$ cat src/rtl/simple_dp_ram.sv
// Simple dual-port RAM: port A write-only, port B read-only, one clock. SDP_RAM_INIT_EN preloads word i = ~i.
// Latency: write visible to a read on the next edge; read data registered, valid one cycle after addrb.
// Backpressure: none; one write and one read accepted every cycle, read-first on same-address collision.
module simple_dp_ram #(
    parameter int WIDTH = 8,
    parameter int DEPTH = 16,
    parameter int ADDR  = 4
) (
    input  logic             clk,
    input  logic             rst_n,
    input  logic             ena,
    input  logic             wea,
    input  logic [ADDR-1:0]  addra,
    input  logic [WIDTH-1:0] dina,
    input  logic             enb,
    input  logic [ADDR-1:0]  addrb,
    output logic [WIDTH-1:0] doutb
);

    localparam logic [ADDR:0] DEPTH_L = (ADDR+1)'(DEPTH);

    typedef logic [DEPTH-1:0][WIDTH-1:0] mem_t;

`ifdef SDP_RAM_INIT_EN
    function automatic mem_t init_image();
        mem_t img;
        for (int i = 0; i < DEPTH; i++) begin
            img[i] = WIDTH'(~i);
        end
        return img;
    endfunction

    // Configuration-time image; reset deliberately never touches it.
    mem_t mem = init_image();
`else
    mem_t mem;
`endif

    logic wr_in_range;
    logic rd_in_range;
    logic wr_fire;

    assign wr_in_range = ({1'b0, addra} < DEPTH_L);
    assign rd_in_range = ({1'b0, addrb} < DEPTH_L);
    assign wr_fire     = rst_n && ena && wea && wr_in_range;

    // Storage has no reset; rst_n only gates the write strobe.
    always_ff @(posedge clk) begin
        if (wr_fire) begin
            mem[addra] <= dina;
        end
    end

    // Nonblocking write above makes a same-edge read return the old word.
    always_ff @(posedge clk or negedge rst_n) begin
        if (!rst_n) begin
            doutb <= '0;
        end else if (enb) begin
            doutb <= rd_in_range ? mem[addrb] : '0;
        end
    end

endmodule

$ cat config.mk
export PLATFORM = ihp-sg13g2
export DESIGN_NAME = simple_dp_ram
export DESIGN_NICKNAME = d
export VERILOG_FILES = /design/src/rtl/simple_dp_ram.sv
export SDC_FILE = /design/constraint.sdc
export NUM_CORES = 1
export LEC_CHECK = 0
export BUFFER_PORTS_ARGS = -buffer_cell sg13g2_buf_2
export CORE_UTILIZATION = 59
export CTS_BUF_LIST = sg13g2_buf_2
export CTS_CLUSTER_DIAMETER = 120
export DETAILED_ROUTE_END_ITERATION = 12
export HOLD_SLACK_MARGIN = 0.03
export PLACE_DENSITY = 0.82
export SLEW_MARGIN = 15
export SYNTH_ARGS = -nofsm -noshare
export SYNTH_HDL_FRONTEND = slang
export SYNTH_SLANG_ARGS = --single-unit
$ cat constraint.sdc
create_clock -name clk -period 0.9 [get_ports clk]
set_input_delay 0 -clock clk [delete_from_list [all_inputs] [get_ports clk]]
set_output_delay 0 -clock clk [all_outputs]
set_load 0.005 [all_outputs]
== Yosys cells after proc, flatten, opt, wreduce, memory -nomap -nowiden ==
Index checks and enable logic that the tools add are counted.
Word-level totals
  register bits after elaboration: 136
  input bits: 21
  output and inout bits: 8
Cells by class
  muxes and demuxes: 5
  reduce and logical (&&, ||, !) cells: 3
  order comparisons: 3
Operators by type and width (number)
  $bwmux W128: 1
  $bmux W8 S4: 1
  $demux W8 S4: 1
  $mux W8: 2
  $lt A4 B5 Y1 const B: 2
  $ge A4 B1 Y1 const B: 1
  $logic_and A1 B1 Y1: 3

== Longest topological paths before layout ==
Gate-level depths: netlist of the first run.
  word-level depth: 5
  mapped depth: 6

== Worst setup path before layout of the first run ==
No wires, ideal clock.
  kind: input-to-reg
  start point: in wea
  end point: reg mem[40] in the netlist's numbering
  arrival time: 713 ps
  required time: 777 ps
  buffers on the path: 1
  setup slack: 64 ps
  stages: 5
  cells stage by stage: nor2b_1 -> nand4_1 -> nor2_1 -> buf_8 -> mux2_2
On the way
  longest elaborated chain between the ends: 1
Ends and longest elaborated chain
  start: declaration: line 12  | input logic wea,
  $logic_and A1 B1 Y1: line 45  | assign wr_fire = rst_n && ena && wea && wr_in_range;
  end signal: indexed assignment: line 50  | mem[addra] <= dina;
  end: declaration: line 36  | mem_t mem;
No other way between the ends.
A chain may end at the register's enable or synchronous reset.

== Worst setup path after layout of the first run ==
  start point: in wea
  end point: reg mem[34] in the netlist's numbering
The elaborated chain is that of the path after synthesis.

==> flow_summary.toml, run 1 <==
[run_status]
status = "finished, violations left"
violations = "max-fanout violations"

[timing]
setup_viol = 0
finClkSkew_ns = 0.0327
drv_fanout = 1
hold_violations = 0
period_share = 0.981
slew_headroom = 0.898
tightestPinTransition_ns = 0.256
period_needed_ns = 0.883
fmax_mhz = 1130
hold_ws_ns = 0.0949
worst_slack_ns = 0.0173
rsz0062_at_grt = "no"
finalMaxSlewViolations = 0

[die]
rows = 36
coreArea_sq_um = 18900
start_util = 0.607
fp.dieH_um = 174
tap_cells = 0
dieArea_sq_um = 30400
die_w_um = 174
io_pins = 29

[clocking]
clkTransAtPathRegs_ns = 0.05
htreeDepth = 5
cts-root-buf = "buf_2"
cts_tree = "built"
clock_sinks = 136
cts-buffers-inserted = 49
clockBufferDepth = 3
clk_latency_ns = 0.42

[yosys]
syn-cell-area_sq_um = 11500
yosysSeqAreaShare = 0.581
synth-seq-cells = 136
yosysWarnings = 1
syn_area_per_cell_sq_um = 27.4
yosysUniqueCellTypes = 23
syn_inst = 419

[power]
vdd_drop_max_uv = 18800
power_density_nw_per_um2 = 970
p_leak_nw = 413

[placed_design]
gp_congestion = 0.485
dpl.hpwl_mm = 14.4
port_buffers = 28
dp_slack_ns = -0.150
place_inst = 593

[cells_and_area]
postLayoutCoreUtil = 0.733
finalNetCount = 687
area_growth_pct = 20.6
post_route_cells_drive_above_1_share = 0.216
fill_cells = 745
stdcell_count = 672
antenna_cells = 0

[grt]
track_usage = 0.0904
grt-ovfl-total = 0
antenna_found_initial = 0
grt_pass1_vias = 4347
grt_pass1_wl_mm = 30.9
grt_max_degree = 17

[critical_path]
cp_max_fo = 8
crit_buf_inv = 4
startpoint_type = "primary input"
crit_type = "in -> reg"
endpoint_kind = "register"
path_delay_family = "buffers and inverters"
required_ns = 1.19
slowest_stage = "dlygate4sd3_1"
path_cells = "buf_2 > nor2b_2 > nand4_1 > buf_4 > nor3_2 > buf_8 > dlygate4sd3_1 > mux2_1"
arrival_ns = 1.17
cpPeakStageDelay_ns = 0.39

[drt]
antenna_left = 0
via_per_inst = 5.80
num_vias = 3900
first_pass_iters = 4
wl_mm = 19.7
drc = 0
drt_iter0_drc = 165
routedWlPerCell_um = 29.3

[worst_hold_path]
hp-class = "in -> async"

[job]
maxCapViolations = 0
[path summary, 6_finish.rpt]
path / end / slack (ns) / cells past startpoint / start
min reg2reg: mem[85]$_DFFE_PP_ / 0.32 / 1 / mem[85]$_DFFE_PP_
min in group clk: mem[89]$_DFFE_PP_ / 0.10 / 5 / addra[0]
max reg2reg: doutb[7]$_DFFE_PN0P_ / 0.06 / 4 / mem[119]$_DFFE_PP_
max: mem[34]$_DFFE_PP_ / 0.02 / 8 / wea
min: doutb[6]$_DFFE_PN0P_ / 0.09 / 2 / rst_n
max in group asynchronous: doutb[1]$_DFFE_PN0P_ / 0.77 / 2 / rst_n
[cell usage after synthesis]
cell      count  area [sq um]
tiehi         1          7.26
o21ai_1       7          63.5
nand3_1       1          9.07
buf_8         6           142
and2_1        1          9.07
or2_1         2          18.1
mux2_2       24           479
buf_4         2          29.0
buf_1        23           167
a21oi_1       7          63.5
nor3_1        3          27.2
mux4_1       33          1260
buf_2        17           154
nor2_1       20           145
nand2b_1     11          99.8
nand3b_1      1          12.7
dfrbpq_1    136          6660
a221oi_1      7           102
mux2_1      105          1910
nor3_2        1          16.3
nand2_1       2          14.5
nor2b_1       8          72.6
nand4_1       1          10.9
[metrics by stage]
stage	power [mW]	TNS [ns]	cell area, sq um
2_1_floorplan	10.4	0	12400
3_3_place_gp	10.7	-3.60	13000
3_5_place_dp	10.8	-5.42	13000
4_1_cts	13.4	0	13800
5_1_grt	13.8	0	13800
6_report	13.4	0	13800
[power breakdown]
| group | internal (mW) | switching (mW) |
|---|---|---|
| Clock | 1.09 | 1.53 |
| Combinational | 0.872 | 0.457 |
| Sequential | 9.18 | 0.286 |
| Total | 11.1 | 2.27 |
[kinds of logic after synthesis]
logic type             count (synthesis)  share of synthesized area
other                                  1                   0.000633
buffers and inverters                 48                     0.0429
muxes                                162                      0.318
AOI/OAI and AO/OA                     21                     0.0199
DFF                                  136                      0.581
and+or+nand+nor                       51                     0.0380
[per-layer routing]
metal / vias to the layer above / routed length [um] / track usage
Metal3: 78 / 8520 / 0.139
Metal5: - / 0 / 0
Metal1: 2025 / - / -
Metal2: 1797 / 10600 / 0.233
Metal4: 0 / 564 / 0.00134
[worst register-to-register path, delay by kind of cell, from the launching register on]
kind	cells	stage delay [ns]
AOI/OAI and AO/OA	2	0.21
DFF	1	0.20
muxes	1	0.18
and+or+nand+nor	1	0.11
[cell usage in the layout (no fill, tap or decap), drive strengths merged]
master | netlist | final
a21oi | 7 | 7
a221oi | 7 | 7
and2 | 1 | 1
buf | 48 | 144
dfrbpq | 136 | 136
dlygate4sd3 | 0 | 22
inv | 0 | 8
mux2 | 129 | 129
mux4 | 33 | 33
nand2 | 2 | 2
nand2b | 11 | 11
nand3 | 1 | 1
nand3b | 1 | 1
nand4 | 1 | 1
nor2 | 20 | 20
nor2b | 8 | 8
nor3 | 4 | 4
o21ai | 7 | 7
or2 | 2 | 2
tiehi | 1 | 128
[registers in the layout (all words and copies together) (netlist names)]
name,flops
mem,128
doutb,8
[final cells by class]
| type | count | area, sq um | area share |
|---|---|---|---|
| multi-input cells | 234 | 4310 | 0.312 |
| clock inverters | 8 | 43.5 | 0.00315 |
| repair buffers | 117 | 1440 | 0.104 |
| clock buffers | 49 | 445 | 0.0321 |
| tie cells | 128 | 929 | 0.0672 |
| flip-flops and latches | 136 | 6670 | 0.482 |
[timing repair]
item                                   in CTS  in global routing
hold buffers                               22                  0
gates resized for setup                     0                  4
endpoints found under the hold margin     136                  0
setup endpoints to repair                   0                 10
setup buffers                               0                  0
No activity file was read; power rests on OpenSTA's default activity.
==> run 2: changes to the inputs <==
--- a/config.mk
+++ b/config.mk
@@ -5,7 +5,7 @@
 export SDC_FILE = /design/constraint.sdc
 export NUM_CORES = 1
 export LEC_CHECK = 0
-export BUFFER_PORTS_ARGS = -buffer_cell sg13g2_buf_2
+export BUFFER_PORTS_ARGS = -buffer_cell sg13g2_buf_4
 export CORE_UTILIZATION = 59
 export CTS_BUF_LIST = sg13g2_buf_2
 export CTS_CLUSTER_DIAMETER = 120
==> run 2 against run 1 <==
The run ends with max-fanout violations, negative setup slack unresolved. Setup slack got worse by 0.062 ns. Clock skew decreased by 0.012 ns. Worst hold slack lost 0.017 ns. Maximum frequency decreased by 6.6%. Sequential share of layout area is 0.81 points lower. Count of clock-buffer cells in the layout stayed put. Total power rose by 0.18%. Largest cell class unchanged. Final cell count grew 1.0%. Critical path depth unchanged.
==> flow_summary.toml, run 2 (same netlist as run 1, synthesis figures left out) <==
[drt]
antenna_left = 0
wl_mm = 19.9
drt_iter0_drc = 184
metal2Wirelength_mm = 10.5
wl_metal3_mm = 8.75
drc = 0
wl_metal4_um = 675
via_per_inst = 5.86
routedWlPerCell_um = 29.3
first_pass_iters = 4
num_vias = 3977

[critical_path]
cp_max_fo = 8
cpMostUsedCell = "buf_4"
arrival_ns = 1.27
endpoint_kind = "register"
crit_type = "in -> reg"
startpoint_type = "primary input"
crit_buf_inv = 4
required_ns = 1.22
path_delay_family = "buffers and inverters"
cpPeakStageDelay_ns = 0.39
slowest_stage = "dlygate4sd3_1"
path_cells = "buf_4 > nor2b_1 > nand4_1 > buf_4 > nor2_1 > buf_8 > dlygate4sd3_1 > mux2_2"

[clocking]
clock_sinks = 136
htreeDepth = 5
clockBufferDepth = 3
cts_tree = "built"
clkTransAtPathRegs_ns = 0.05
cts-buffers-inserted = 49
cts-root-buf = "buf_2"
clk_latency_ns = 0.44

[cells_and_area]
area_growth_pct = 22.7
antenna_cells = 0
postLayoutCoreUtil = 0.745
stdcell_count = 679
post_route_cells_drive_above_1_share = 0.218
finalNetCount = 694
max_flop_register = "mem"
layout_common_cells = "dfrbpq_1 (131), tiehi (128), mux2_1 (105)"
final_common_cell = "dfrbpq_1"
reg_top3 = "mem x128, doutb x8"
largest_reg_flops = 128
fill_cells = 713

[timing]
period_share = 1.05
slew_headroom = 0.898
tns_ns = -0.170
worst_slack_ns = -0.0448
hold_violations = 0
fmax_mhz = 1060
tightestPinTransition_ns = 0.255
rsz0062_at_grt = "yes"
drv_fanout = 1
finClkSkew_ns = 0.0206
finalMaxSlewViolations = 0
setup_viol = 8
period_needed_ns = 0.945

[die]
dieArea_sq_um = 30400
io_pins = 29
fp.dieH_um = 174
start_util = 0.607
coreArea_sq_um = 18900
rows = 36
tap_cells = 0
die_w_um = 174

[grt]
track_usage = 0.0916
grt_pass1_wl_mm = 31.0
grt_max_degree = 17
grt_pass1_vias = 4413
grt-ovfl-total = 0
antenna_found_initial = 0

[placed_design]
gp_congestion = 0.485
place_inst = 591
port_buffers = 28
dpl.hpwl_mm = 14.4
dp_slack_ns = -0.0895

[run_status]
status = "finished, violations left"
violations = "max-fanout violations, negative setup slack"

[power]
power_density_nw_per_um2 = 955
vdd_drop_max_uv = 16300
p_leak_nw = 409
power_mw = 13.4

[job]
maxCapViolations = 0

[worst_hold_path]
hp-class = "in -> reg"
-- run 2: worst min-delay path, delay by kind of cell --
kind                   cells  cell delay [ns]
buffers and inverters      2             0.17
AND/OR/NAND/NOR            2             0.17
multiplexers               1             0.10
-- run 2: layout make-up --
cell class / count / area [sq um] / area share
repair buffers: 124 / 1660 / 0.118
clock buffers: 49 / 445 / 0.0316
multi-input cells: 234 / 4330 / 0.307
tie cells: 128 / 929 / 0.0660
flip-flops and latches: 136 / 6670 / 0.474
clock inverters: 8 / 43.5 / 0.00309
-- run 2: per-layer routing --
| layer | GRT usage | part of all wire | vias up |
|---|---|---|---|
| Metal5 | 0 | 0.00045 | - |
| Metal4 | 0.00610 | 0.034 | 5 |
| Metal2 | 0.227 | 0.53 | 1840 |
| Metal1 | - | - | 2042 |
| Metal3 | 0.143 | 0.44 | 90 |
-- run 2: per-stage QoR --
stage / hold WS (ns) / cell area, sq um
floorplan: 0.0970 / 12400
global placement: 0.175 / 13100
detailed placement: 0.179 / 13100
CTS: 0.00624 / 13900
global route: 0.0319 / 14100
finish: 0.0778 / 14100
-- run 2: path summary, 6_finish.rpt --
kind / start / cells past startpoint / end / slack [ns]
max: wea / 8 / mem[47]$_DFFE_PP_ / -0.04
min in group asynchronous: rst_n / 3 / doutb[6]$_DFFE_PN0P_ / 0.41
max reg2reg: mem[50]$_DFFE_PP_ / 4 / doutb[2]$_DFFE_PN0P_ / 0.05
min reg2reg: mem[10]$_DFFE_PP_ / 1 / mem[10]$_DFFE_PP_ / 0.32
max in group asynchronous: rst_n / 3 / doutb[2]$_DFFE_PN0P_ / 0.45
min: addra[0] / 5 / mem[59]$_DFFE_PP_ / 0.08
-- run 2: report_power, final --
part | total [mW] | internal [mW] | switching [mW]
clock | 2.58 | 1.10 | 1.49
combinational | 1.39 | 0.914 | 0.476
sequential | 9.46 | 9.18 | 0.282
total | 13.4 | 11.2 | 2.25
-- run 2: repair_timing --
item / CTS / global route
gates resized for setup: 0 / 11
setup buffers: 0 / 3
hold buffers: 22 / 7
hold endpoints to repair: 142 / 13
endpoints found under the setup margin: 1 / 11
pin swaps: 1 / 3
==> run 3: changes to the inputs <==
--- a/config.mk
+++ b/config.mk
@@ -5,13 +5,14 @@
 export SDC_FILE = /design/constraint.sdc
 export NUM_CORES = 1
 export LEC_CHECK = 0
-export BUFFER_PORTS_ARGS = -buffer_cell sg13g2_buf_4
+export CORE_ASPECT_RATIO = 1.1
 export CORE_UTILIZATION = 59
 export CTS_BUF_LIST = sg13g2_buf_2
 export CTS_CLUSTER_DIAMETER = 120
 export DETAILED_ROUTE_END_ITERATION = 12
+export DONT_BUFFER_PORTS = 1
 export HOLD_SLACK_MARGIN = 0.03
-export PLACE_DENSITY = 0.82
+export PLACE_DENSITY = 0.81
 export SLEW_MARGIN = 15
 export SYNTH_ARGS = -nofsm -noshare
 export SYNTH_HDL_FRONTEND = slang
==> run 3 against run 2 <==
Register-to-register slack barely moved. Non-clock buffer count is 46 lower. Final cell count fell by 6.8%. The flow finishes with violations (negative hold slack, max-fanout violations, negative setup slack). Critical path type unchanged. Total power decreased by 1.2%. Global-route usage shrank 0.19 points. Combinational power is 14% lower. Core utilization is 3.2 points lower. Maximum frequency up 3.0%. Critical endpoint is now mem[2]$_DFFE_PP_.
==> flow_summary.toml, run 3 (same netlist as run 1, synthesis figures left out) <==
[run_status]
status = "finished, violations left"
violations = "negative hold slack, max-fanout violations, negative setup slack"

[clocking]
cts_tree = "built"
clk_latency_ns = 0.44
cts-root-buf = "buf_2"
cts_hold_buffers = 36
clkTransAtPathRegs_ns = 0.06
cts-buffers-inserted = 49
postCtsSetupBuffers = 0
htreeDepth = 5
clockBufferDepth = 3
clock_sinks = 136

[cells_and_area]
finalNetCount = 648
largest_reg_flops = 128
antenna_cells = 0
post_route_cells_drive_above_1_share = 0.166
reg_top3 = "mem x128, doutb x8"
layout_common_cells = "dfrbpq_1 (132), tiehi (128), mux2_1 (105)"
max_flop_register = "mem"
final_common_cell = "dfrbpq_1"
area_growth_pct = 18.4
postLayoutCoreUtil = 0.713

[drt]
antenna_left = 0
first_pass_iters = 4
wl_mm = 20.0
drc = 0
drt_iter0_drc = 248
via_per_inst = 5.96
routedWlPerCell_um = 31.6
num_vias = 3773

[timing]
finClkSkew_ns = 0.0216
slew_headroom = 0.895
worst_slack_ns = -0.0172
fmax_mhz = 1090
period_share = 1.02
tightestPinTransition_ns = 0.264
period_needed_ns = 0.917
hold_ws_ns = -0.233
setup_viol = 3
finalMaxSlewViolations = 0
hold_violations = 8
tns_ns = -0.0384
drv_fanout = 1
rsz0062_at_grt = "yes"

[power]
power_density_nw_per_um2 = 978
power_frac_comb = 0.090
switching_share = 0.164
p_leak_nw = 438
p_int_mw = 11.1
vdd_drop_max_uv = 10400
p_sw_mw = 2.18
seqPwrFrac = 0.713
p_clk_frac = 0.197

[grt]
track_usage = 0.0897
grt-ovfl-total = 0
gr-usage-metal2 = 0.234
metal3_usage = 0.135
busiest_layer = "Metal2"
grt_pass1_vias = 4053
metal4_usage = 0.000891
grt_pass1_wl_mm = 30.2
grt_max_degree = 33
antenna_found_initial = 0

[placed_design]
port_buffers = 0
dpl.hpwl_mm = 12.6
gp_congestion = 0.481

[critical_path]
cp_max_fo = 8
startpoint_type = "primary input"
crit_type = "in -> reg"
crit_start = "dina[2]"
reg2reg_from = "mem[116]$_DFFE_PP_"
endpoint_kind = "register"
arrival_ns = 1.24
required_ns = 1.22

[die]
coreArea_sq_um = 19000
io_pins = 29
start_util = 0.603
die_w_um = 168
fp.dieH_um = 181
tap_cells = 0
dieArea_sq_um = 30400
rows = 38

[job]
maxCapViolations = 0

[worst_hold_path]
min_from = "addrb[0]"
hp-class = "in -> reg"
-- run 3: final cells by class --
type	instances	area, sq um
sequential	136	6670
clock buffer	49	445
fill	769	5460
tie	128	929
multi-input combinational	234	4320
timing repair buffer	78	1170
clock inverter	8	43.5
-- run 3: power groups by stage --
stage / combinational, mW / clock, mW / sequential, mW
global placement: 0.923 / 0 / 9.55
CTS: 1.14 / 2.60 / 9.47
floorplan: 0.963 / 0 / 9.46
detailed placement: 0.951 / 0 / 9.59
finish: 1.19 / 2.62 / 9.47
global route: 1.29 / 2.93 / 9.51
-- run 3: critical path, cell delays in order --
cell and delay, ns:
dlygate4sd3_1 0.43, buf_2 0.17, buf_2 0.14, mux2_1 0.12, dlygate4sd3_1 0.38
-- run 3: stage by stage --
step / power (mW) / cells / setup slack, ns / hold slack (ns) / area [sq um]
after CTS: 13.2 / 615 / 0.0190 / -0.208 / 13400
after floorplan: 10.4 / 546 / 0.0635 / 0.0970 / 12400
after global placement: 10.5 / 522 / 0.0170 / 0.0976 / 12300
after global routing: 13.7 / 633 / -0.00109 / -0.252 / 13600
final: 13.3 / 633 / -0.0172 / -0.233 / 13600
after detailed placement: 10.5 / 522 / -0.00563 / 0.102 / 12300
-- run 3: path summary, 6_finish.rpt --
| kind | slack, ns | endpoint | cells after the start |
|---|---|---|---|
| max in group asynchronous | 0.61 | doutb[2]$_DFFE_PN0P_ | 1 |
| worst min-delay path | -0.23 | doutb[2]$_DFFE_PN0P_ | 2 |
| worst min register to register | 0.32 | mem[76]$_DFFE_PP_ | 1 |
| worst max-delay path | -0.02 | mem[2]$_DFFE_PP_ | 5 |
| min in group asynchronous | 0.25 | doutb[0]$_DFFE_PN0P_ | 1 |
| worst max register to register | 0.04 | doutb[4]$_DFFE_PN0P_ | 4 |
-- run 3: what timing repair did --
item | 4_1_cts | 5_1_grt
endpoints found under the setup margin | 0 | 11
resized for setup | 0 | 15
hold endpoints to repair | 144 | 8
-- run 3: metal layers --
metal / vias up / wire (um) / part of all wire
Metal5: - / 0 / 0
Metal4: 0 / 472 / 0.024
Metal1: 1946 / - / -
Metal3: 73 / 8430 / 0.42
Metal2: 1754 / 11100 / 0.56
